### config.mk
export PLATFORM = asap7
export DESIGN_NAME = me_stage_flat
export DESIGN_NICKNAME = d
export VERILOG_FILES = /design/src/rtl/me_stage_if.sv /design/src/rtl/me_stage.sv /design/src/flat_wrapper.sv
export SDC_FILE = /design/constraint.sdc
export NUM_CORES = 1
export LEC_CHECK = 0
export ABC_CLOCK_PERIOD_IN_PS = 239
export BUFFER_PORTS_ARGS = -buffer_cell BUFx2_ASAP7_75t_R
export CAP_MARGIN = 20
export CELL_PAD_IN_SITES_DETAIL_PLACEMENT = 0
export CELL_PAD_IN_SITES_GLOBAL_PLACEMENT = 1
export CORE_ASPECT_RATIO = 0.9
export CORE_MARGIN = 1
export CORE_UTILIZATION = 24
export CORNER = BC
export DETAILED_ROUTE_END_ITERATION = 16
export PLACE_DENSITY_LB_ADDON = 0.1
export SYNTH_ARGS = -nofsm -noshare
export SYNTH_HDL_FRONTEND = slang
export SYNTH_SLANG_ARGS = --single-unit
### constraint.sdc
# times in ps, capacitances in fF
create_clock -name clk -period 239 [get_ports clk]
set_clock_uncertainty 10 [all_clocks]
set_input_delay 35.85 -clock clk [delete_from_list [all_inputs] [get_ports clk]]
set_output_delay 35.85 -clock clk [all_outputs]
set_load 2 [all_outputs]
### src/rtl/me_stage_if.sv
// Data-cache port between the memory stage and the cache.
// master: req/we/addr/wdata/be out, ready/rdata in.
interface me_stage_if;
    logic        req;
    logic        we;
    logic [31:0] addr;
    logic [31:0] wdata;
    logic [3:0]  be;
    logic        ready;
    logic [31:0] rdata;

    modport master (
        output req, we, addr, wdata, be,
        input  ready, rdata
    );

    modport slave (
        input  req, we, addr, wdata, be,
        output ready, rdata
    );
endinterface

### src/rtl/me_stage.sv
// Memory-access stage: cache load/store, load formatting,
// PC redirect resolution and the ME/WB pipeline register.
// Ports: clk, rst (sync, active high); me_* controls from EX/ME;
// dmem (cache port, master); me_stall; pc_redirect/pc_target;
// misalign and wb_* (registered ME/WB outputs).
module me_stage (
    input  logic        clk,
    input  logic        rst,
    input  logic        me_write_reg_enable,
    input  logic        me_wb_aluOut_or_memOut,
    input  logic [1:0]  me_write_ram_flag,
    input  logic [2:0]  me_load_ram_flag,
    input  logic [1:0]  me_pc_condition,
    input  logic        me_branch_enable,
    input  logic [31:0] me_pc_add_imm_32,
    input  logic [31:0] me_rs1_data_add_imm_32_for_pc,
    input  logic [31:0] me_alu_out,
    input  logic [31:0] me_rs2_data,
    input  logic [4:0]  me_rd_addr,
    input  logic [4:0]  me_rs2_addr,
    me_stage_if.master  dmem,
    output logic        me_stall,
    output logic        pc_redirect,
    output logic [31:0] pc_target,
    output logic        misalign,
    output logic        wb_write_reg_enable,
    output logic [4:0]  wb_rd_addr,
    output logic [31:0] wb_data,
    output logic [4:0]  wb_rs2_addr
);

    typedef enum logic {
        S_IDLE,
        S_WAIT
    } state_t;

    state_t state;

    logic       is_store;
    logic       is_load;
    logic       access;
    logic       sz_b;
    logic       sz_h;
    logic       sz_w;
    logic [1:0] off;
    logic       mis;
    logic       go;
    logic       req;
    logic [3:0] be_base;
    logic [7:0]  ld_byte;
    logic [15:0] ld_half;
    logic [31:0] ld_data;

    assign off      = me_alu_out[1:0];
    assign is_store = me_write_ram_flag != 2'd0;
    assign is_load  = (me_load_ram_flag != 3'd0)
                    && (me_load_ram_flag <= 3'd5);
    assign access   = is_store || is_load;

    // Access size; a store wins over a simultaneous load.
    always_comb begin
        sz_b = 1'b0;
        sz_h = 1'b0;
        sz_w = 1'b0;
        if (is_store) begin
            unique case (me_write_ram_flag)
                2'd1:    sz_b = 1'b1;
                2'd2:    sz_h = 1'b1;
                default: sz_w = 1'b1;
            endcase
        end else begin
            unique case (me_load_ram_flag)
                3'd1, 3'd2: sz_b = 1'b1;
                3'd3, 3'd4: sz_h = 1'b1;
                default:    sz_w = 1'b1;
            endcase
        end
    end

    assign mis = access
              && ((sz_h && off[0]) || (sz_w && off != 2'd0));
    assign go  = access && !mis;

    // WAIT keeps the request up; the me_* inputs are frozen
    // by the stall, so go is still true there as well.
    assign req      = !rst && (go || state == S_WAIT);
    assign me_stall = req && !dmem.ready;

    assign dmem.req  = req;
    assign dmem.we   = req && is_store;
    assign dmem.addr = {me_alu_out[31:2], 2'b00};

    always_comb begin
        be_base = 4'b1111;
        unique case (1'b1)
            sz_b:    be_base = 4'b0001;
            sz_h:    be_base = 4'b0011;
            default: be_base = 4'b1111;
        endcase
    end

    assign dmem.be = sz_w ? 4'b1111 : (be_base << off);

    always_comb begin
        dmem.wdata = me_rs2_data;
        unique case (1'b1)
            sz_b:    dmem.wdata = {4{me_rs2_data[7:0]}};
            sz_h:    dmem.wdata = {2{me_rs2_data[15:0]}};
            default: dmem.wdata = me_rs2_data;
        endcase
    end

    assign ld_byte = dmem.rdata[{off, 3'b000} +: 8];
    assign ld_half = off[1] ? dmem.rdata[31:16]
                            : dmem.rdata[15:0];

    always_comb begin
        ld_data = dmem.rdata;
        unique case (me_load_ram_flag)
            3'd1:    ld_data = {{24{ld_byte[7]}}, ld_byte};
            3'd2:    ld_data = {24'd0, ld_byte};
            3'd3:    ld_data = {{16{ld_half[15]}}, ld_half};
            3'd4:    ld_data = {16'd0, ld_half};
            default: ld_data = dmem.rdata;
        endcase
    end

    // Redirect only when the instruction actually leaves ME.
    always_comb begin
        pc_redirect = 1'b0;
        pc_target   = 32'd0;
        if (!rst && !me_stall) begin
            unique case (me_pc_condition)
                2'd1: begin
                    if (me_branch_enable) begin
                        pc_redirect = 1'b1;
                        pc_target   = me_pc_add_imm_32;
                    end
                end
                2'd2: begin
                    pc_redirect = 1'b1;
                    pc_target   = me_pc_add_imm_32;
                end
                2'd3: begin
                    pc_redirect = 1'b1;
                    pc_target   = me_rs1_data_add_imm_32_for_pc
                                & ~32'd1;
                end
                default: ;
            endcase
        end
    end

    always_ff @(posedge clk) begin
        if (rst) begin
            state               <= S_IDLE;
            misalign            <= 1'b0;
            wb_write_reg_enable <= 1'b0;
            wb_rd_addr          <= 5'd0;
            wb_data             <= 32'd0;
            wb_rs2_addr         <= 5'd0;
        end else begin
            unique case (state)
                S_IDLE:
                    if (go && !dmem.ready) state <= S_WAIT;
                S_WAIT:
                    if (dmem.ready) state <= S_IDLE;
            endcase
            if (me_stall) begin
                misalign            <= 1'b0;
                wb_write_reg_enable <= 1'b0;
                wb_rd_addr          <= 5'd0;
                wb_data             <= 32'd0;
                wb_rs2_addr         <= 5'd0;
            end else begin
                misalign            <= mis;
                wb_write_reg_enable <= me_write_reg_enable && !mis;
                wb_rd_addr          <= me_rd_addr;
                wb_data             <= me_wb_aluOut_or_memOut
                                     ? ld_data : me_alu_out;
                wb_rs2_addr         <= me_rs2_addr;
            end
        end
    end

endmodule
### src/flat_wrapper.sv
// flat-port wrapper written by rule: the top's interface ports become plain ports
module me_stage_flat 
  (clk, rst, me_write_reg_enable, me_wb_aluOut_or_memOut, me_write_ram_flag, me_load_ram_flag, me_pc_condition, me_branch_enable, me_pc_add_imm_32, me_rs1_data_add_imm_32_for_pc, me_alu_out, me_rs2_data, me_rd_addr, me_rs2_addr, me_stall, pc_redirect, pc_target, misalign, wb_write_reg_enable, wb_rd_addr, wb_data, wb_rs2_addr, dmem_req, dmem_we, dmem_addr, dmem_wdata, dmem_be, dmem_ready, dmem_rdata);
  me_stage_if dmem_i ();
  input  logic clk;
  input  logic rst;
  input  logic me_write_reg_enable;
  input  logic me_wb_aluOut_or_memOut;
  input  logic [1:0] me_write_ram_flag;
  input  logic [2:0] me_load_ram_flag;
  input  logic [1:0] me_pc_condition;
  input  logic me_branch_enable;
  input  logic [31:0] me_pc_add_imm_32;
  input  logic [31:0] me_rs1_data_add_imm_32_for_pc;
  input  logic [31:0] me_alu_out;
  input  logic [31:0] me_rs2_data;
  input  logic [4:0] me_rd_addr;
  input  logic [4:0] me_rs2_addr;
  output logic me_stall;
  output logic pc_redirect;
  output logic [31:0] pc_target;
  output logic misalign;
  output logic wb_write_reg_enable;
  output logic [4:0] wb_rd_addr;
  output logic [31:0] wb_data;
  output logic [4:0] wb_rs2_addr;
  output wire logic [$bits(dmem_i.req)-1:0] dmem_req;
  output wire logic [$bits(dmem_i.we)-1:0] dmem_we;
  output wire logic [$bits(dmem_i.addr)-1:0] dmem_addr;
  output wire logic [$bits(dmem_i.wdata)-1:0] dmem_wdata;
  output wire logic [$bits(dmem_i.be)-1:0] dmem_be;
  input wire logic [$bits(dmem_i.ready)-1:0] dmem_ready;
  input wire logic [$bits(dmem_i.rdata)-1:0] dmem_rdata;
  assign dmem_req = dmem_i.req;
  assign dmem_we = dmem_i.we;
  assign dmem_addr = dmem_i.addr;
  assign dmem_wdata = dmem_i.wdata;
  assign dmem_be = dmem_i.be;
  assign dmem_i.ready = dmem_ready;
  assign dmem_i.rdata = dmem_rdata;
  me_stage u_core (.clk(clk), .rst(rst), .me_write_reg_enable(me_write_reg_enable), .me_wb_aluOut_or_memOut(me_wb_aluOut_or_memOut), .me_write_ram_flag(me_write_ram_flag), .me_load_ram_flag(me_load_ram_flag), .me_pc_condition(me_pc_condition), .me_branch_enable(me_branch_enable), .me_pc_add_imm_32(me_pc_add_imm_32), .me_rs1_data_add_imm_32_for_pc(me_rs1_data_add_imm_32_for_pc), .me_alu_out(me_alu_out), .me_rs2_data(me_rs2_data), .me_rd_addr(me_rd_addr), .me_rs2_addr(me_rs2_addr), .dmem(dmem_i), .me_stall(me_stall), .pc_redirect(pc_redirect), .pc_target(pc_target), .misalign(misalign), .wb_write_reg_enable(wb_write_reg_enable), .wb_rd_addr(wb_rd_addr), .wb_data(wb_data), .wb_rs2_addr(wb_rs2_addr));
endmodule
==> results of run 1 <==
-- what timing repair did --
action	4_1_cts	5_1_grt
endpoints found under the setup margin	0	25
hold endpoints to repair	11	0
setup buffers	0	3
resized for setup	0	17
hold buffers	22	0
-- final cells by class --
cell class | count | area [um^2]
clock inverters | 2 | 0.423
clock buffers | 6 | 0.948
inverters | 57 | 2.54
well taps | 106 | 3.09
flip-flops and latches | 45 | 13.1
tie cells | 2 | 0.0875
repair buffers | 387 | 29.7
fillers | 1269 | 146
multi-input cells | 323 | 33.1
-- power by group --
part           switching (mW)  leakage, nW  total (mW)  internal (mW)
combinational           0.213         44.3       0.465          0.252
sequential            0.00633         7.27       0.317          0.310
clock                   0.117         1.01       0.231          0.114
total                   0.336         52.6        1.01          0.676
-- metal layers --
metal / vias to the layer above / wire length (um) / GRT usage
M6: 0 / 0 / 0
M3: 475 / 828 / 0.139
M7: - / 0 / 0
M4: 164 / 300 / 0.0484
M5: 0 / 189 / 0.0416
M1: 2400 / - / -
M2: 3011 / 810 / 0.178
-- path summary, 6_finish.rpt --
path / to / slack (ps) / startpoint / cells after the start
setup / recovery: pc_target[9] / 6 / me_load_ram_flag[1] / 8
hold / removal: u_core.wb_data[11]$_SDFF_PP0_ / 3 / me_alu_out[11] / 3
setup reg to reg: u_core.wb_data[30]$_SDFF_PP0_ / 87 / u_core.state$_SDFF_PP0_ / 3
hold reg to reg: u_core.state$_SDFF_PP0_ / 50 / u_core.state$_SDFF_PP0_ / 2
-- cells in the final DEF (no fill, tap or decap), types with 29 or more instances in the layout --
cell type  netlist  layout
AND2x2          46      46
BUFx3            7      29
DFFHQNx1        45      45
AO32x1          32      32
BUFx2           67     345
AND4x1          34      34
OR2x2           36      36
AO21x1          40      40
INVx1           55      55
AND3x1          48      48
-- logic make-up after synthesis --
kind of cell | Yosys count
flops | 45
compound gates | 121
xor+xnor | 2
buf+inv | 140
simple gates | 200
other cells | 1
-- flip-flops by register name, indices dropped and copies added (netlist names) --
signal                      cells
u_core.wb_data                 32
u_core.wb_rd_addr               5
u_core.wb_rs2_addr              5
u_core.misalign                 1
u_core.state                    1
u_core.wb_write_reg_enable      1
-- tightest hold or removal path, stage by stage --
cell,delay (ps)
BUFx2,11
OR2x2,15
AND4x1,12
-- metrics by stage --
stage               cells  power [mW]  worst slack [ps]   util
global route          928        1.05              1.61  0.363
CTS                   921        1.01              2.67  0.358
global placement      891       0.776              2.61  0.345
detailed placement    891       0.777              2.78  0.345
finish                928        1.01              5.52  0.363
floorplan             510       0.613              23.4      -
==> results.yml, run 1 <==
cts:
  cts_tree: "done"
  cts_htree_levels: 2
  cts-root-buf: "BUFx4"
  cts_inserted_buffers: 5
  clk_pin_slew_ps: 24
  cts.path.max_buffers: 2
  cts_num_sinks: 45
  clk_latency_ps: 45
power:
  static-leakage-power_nw: 52.6
  power.density_nw_per_um2: 12200
  vdd_ir_drop_max_mv: 4.71
routing:
  remaining_drc_errors: 0
  vias: 6050
  ant_nets: 0
  avgRoutedWirePerCell_um: 2.29
  wl_um: 2130
  vias_per_cell: 6.52
  drtPass1Iterations: 4
  first_iter_violations: 190
logic_synthesis:
  ys_warn_count: 1
  syn_area_um2: 55.6
  synthTopCellsByArea: "DFFHQNx1, BUFx2, AND3x1"
  avgSynthCellArea_um2: 0.109
  synthDistinctLibCells: 35
  ys_async_sr_fraction: 0
  yosysMostFrequentCell: "BUFx2"
  yosys.area.top_type: "DFFHQNx1"
  yosys.area_share.xor_xnor: 0.00577
  synth-compound-area-share: 0.259
  synth_top_area_share: 0.236
  synth_flop_cell: "DFFHQNx1"
  synthSimpleGateAreaFrac: 0.332
  synthCells: 509
  yosys.area_share.adder: 0
  ys_seq_area_frac: 0.236
  ys_ff_latch: 45
  ys_top_cells_by_count: "BUFx2, INVx1, AND3x1"
  synth_comb_area_leader: "simple AND/OR/NAND/NOR gates"
placement:
  place_area_um2: 78.9
  gp_congestion: 0.567
  hpwl_um: 1710
  numPortBuffers: 327
floorplanning:
  rows: 53
  start_util: 0.243
  io_pins: 331
  die_h_um: 16.4
  core_um2: 229
  fp.dieW_um: 18.0
  die-area_um2: 296
setup_path:
  crit_arrival_ps: 188
  crit_chain: "BUFx6f > OR3x1 > AO21x1 > NAND2x1 > AO21x2 > BUFx3 > AND3x1 > BUFx2"
  critical_path_required_ps: 193
  start_kind: "primary input"
  crit_family: "simple AND/OR/NAND/NOR gates"
  end_kind: "primary output"
  path_max_fanout: 7
  cp_slowest_stage_delay_ps: 25
  worstSetupPathType: "in -> out"
  critPathSlowestCell: "AO21x2"
  cp_num_buf_inv: 3
status:
  status: "complete, no violations"
job:
  cap_violations: 0
grt:
  grt_start_max_net_pins: 45
  grt_pass1_vias: 5996
  grt_usage: 0.0820
  overflow: 0
  grt_pass1_wl_um: 3090
sta:
  tightestPinTransition_ps: 66.4
  rsz0062_at_grt: "no"
  finalMaxSlewViolations: 0
  holdWs_ps: 3.14
  relSlewSlack: 0.793
  fin_setup_tns_ps: 0
  finalSetupViolCount: 0
  min_period_over_period: 0.977
  finalHoldViolations: 0
  fmax_ghz: 4.28
  layout_min_cycle_time_ps: 233
hold_path:
  hold_path_class: "in -> reg"
cells_and_area:
  antennaDiodeCount: 0
  nets: 1004
  design_area_um2: 83.0
  drive_gt1_frac: 0.613
  syn_to_final_growth_pct: 49.4
No activity file was read; power rests on OpenSTA's default activity.
==> inputs of run 2 (changes only) <==
--- a/config.mk
+++ b/config.mk
@@ -8,11 +8,11 @@
 export ABC_CLOCK_PERIOD_IN_PS = 239
 export BUFFER_PORTS_ARGS = -buffer_cell BUFx2_ASAP7_75t_R
 export CAP_MARGIN = 20
-export CELL_PAD_IN_SITES_DETAIL_PLACEMENT = 0
-export CELL_PAD_IN_SITES_GLOBAL_PLACEMENT = 1
+export CELL_PAD_IN_SITES_DETAIL_PLACEMENT = 1
+export CELL_PAD_IN_SITES_GLOBAL_PLACEMENT = 2
 export CORE_ASPECT_RATIO = 0.9
 export CORE_MARGIN = 1
-export CORE_UTILIZATION = 24
+export CORE_UTILIZATION = 22
 export CORNER = BC
 export DETAILED_ROUTE_END_ITERATION = 16
 export PLACE_DENSITY_LB_ADDON = 0.1
==> results.yml, run 2 (same netlist as run 1, synthesis figures left out) <==
status:
  status: "complete, no violations"
placement:
  numPortBuffers: 327
  hpwl_um: 1870
  gp_congestion: 0.557
grt:
  grt_start_max_net_pins: 33
  grt_usage: 0.0819
  overflow: 0
  grt_pass1_wl_um: 3280
  grt_pass1_vias: 6147
setup_path:
  cp_slowest_stage_delay_ps: 26
  end_kind: "primary output"
  path_max_fanout: 8
  start_kind: "primary input"
  reg2regPathDepth: 4
  crit_start: "me_write_ram_flag[1]"
  r2r_slack_ps: 70
  r2r-end: "u_core.wb_data[6]$_SDFF_PP0_"
  worstSetupPathType: "in -> out"
  crit_chain: "BUFx2 > OR2x2 > AO21x2 > NAND2x1 > AO21x2 > BUFx6f > AND3x1 > BUFx2"
  cp-endpoint: "pc_target[19]"
  crit_arrival_ps: 187
  critical_path_required_ps: 193
  critPathSlowestCell: "AO21x2"
  reg2reg_from: "u_core.state$_SDFF_PP0_"
sta:
  tightestPinTransition_ps: 66.3
  relSlewSlack: 0.793
  fmax_ghz: 4.29
  holdWs_ps: 3.08
  finalSetupViolCount: 0
  finalMaxSlewViolations: 0
  finalHoldViolations: 0
  min_period_over_period: 0.976
  rsz0062_at_grt: "yes"
  layout_min_cycle_time_ps: 233
  fin_setup_tns_ps: 0
cells_and_area:
  syn_to_final_growth_pct: 49.8
  drive_gt1_frac: 0.616
  regMostFlops: "u_core.wb_data"
  antennaDiodeCount: 0
  seqCellArea_um2: 13.1
  largest_reg_flops: 32
  fill_cells: 1613
  nets: 1004
  final_cell_mix: "BUFx2, INVx1, AND3x1"
  multi_input_area_um2: 33.2
  reg_top3: "u_core.wb_data (32), u_core.wb_rd_addr (5), u_core.wb_rs2_addr (5)"
  mostFrequentLayoutCell: "BUFx2"
routing:
  avgRoutedWirePerCell_um: 2.45
  wl_um: 2280
  remaining_drc_errors: 0
  ant_nets: 0
  drtPass1Iterations: 4
  vias: 6183
  first_iter_violations: 180
  vias_per_cell: 6.63
power:
  comb_power_share: 0.459
  clkPwrFrac: 0.230
  static-leakage-power_nw: 52.7
  p_seq_frac: 0.311
  swShare: 0.335
  power.density_nw_per_um2: 12200
  vdd_ir_drop_max_mv: 3.98
  p_int_mw: 0.677
  total_power_mw: 1.02
  switchingPower_mw: 0.341
floorplanning:
  die_h_um: 17.1
  rows: 55
  start_util: 0.224
  die-area_um2: 320
  io_pins: 331
  fp.dieW_um: 18.8
  core_um2: 248
cts:
  cts_num_sinks: 45
  cts_inserted_buffers: 5
  cts_tree: "done"
  cts-root-buf: "BUFx4"
  clk_latency_ps: 46
  cts_htree_levels: 2
  clk_pin_slew_ps: 26
  cts.path.max_buffers: 2
hold_path:
  hold_path_class: "in -> reg"
job:
  cap_violations: 0
-- run 2: repair_timing --
action,4_1_cts,5_1_grt
resized for setup,0,26
hold endpoints to repair,11,0
setup buffers,0,1
hold buffers,22,0
endpoints found under the setup margin,0,40
-- run 2: how the worst min path moves through the flow --
stage | from | end | slack (ps) | cells past startpoint
3_3_place_gp | me_rd_addr[4] | u_core.wb_rd_addr[4]$_SDFF_PP0_ | 37 | 2
3_5_place_dp | me_rs2_addr[0] | u_core.wb_rs2_addr[0]$_SDFF_PP0_ | 37 | 2
2_1_floorplan | me_rd_addr[0] | u_core.wb_rd_addr[0]$_SDFF_PP0_ | 25 | 1
5_1_grt | me_alu_out[12] | u_core.wb_data[12]$_SDFF_PP0_ | 1 | 3
4_1_cts | me_alu_out[12] | u_core.wb_data[12]$_SDFF_PP0_ | 2 | 3
6_report | me_alu_out[12] | u_core.wb_data[12]$_SDFF_PP0_ | 3 | 3
-- run 2: metrics by stage --
| stage | instances | utilization | worst slack (ps) | area (um^2) |
|---|---|---|---|---|
| final | 932 | 0.336 | 5.85 | 83.2 |
| after global routing | 932 | 0.336 | 0.139 | 83.2 |
| after CTS | 928 | 0.332 | 2.46 | 82.3 |
| after detailed placement | 898 | 0.320 | 2.53 | 79.3 |
| after global placement | 898 | 0.320 | 4.57 | 79.3 |
| after floorplan | 510 | - | 23.4 | 55.6 |
-- run 2: worst max-delay path, delay by kind of cell --
kind / cells / cell delay [ps]
buffers and inverters: 3 / 54
AOI/OAI and AO/OA: 2 / 46
and+or+nand+nor: 3 / 47
-- run 2: layer usage --
layer | wire length, um | track usage | up-vias
M1 | - | - | 2400
M2 | 884 | 0.182 | 3098
M3 | 884 | 0.139 | 514
M4 | 337 | 0.0502 | 169
M5 | 177 | 0.0353 | 2
M6 | 0 | 0 | 0
M7 | 0 | 0 | -
-- run 2: cell type report --
cell class / count / share of cell area
inverter: 57 / 0.0305
clock inverter: 2 / 0.00508
clock buffer: 6 / 0.0114
sequential: 45 / 0.158
tie: 2 / 0.00105
tap: 110 / 0.0385
timing repair buffer: 387 / 0.357
multi-input combinational: 323 / 0.399
-- run 2: power by group through the flow --
stage	Sequential [mW]	Combinational (mW)	Clock, mW
floorplan	0.327	0.286	0
global placement	0.328	0.452	0
detailed placement	0.328	0.454	0
CTS	0.317	0.464	0.238
global route	0.318	0.490	0.247
finish	0.317	0.467	0.234
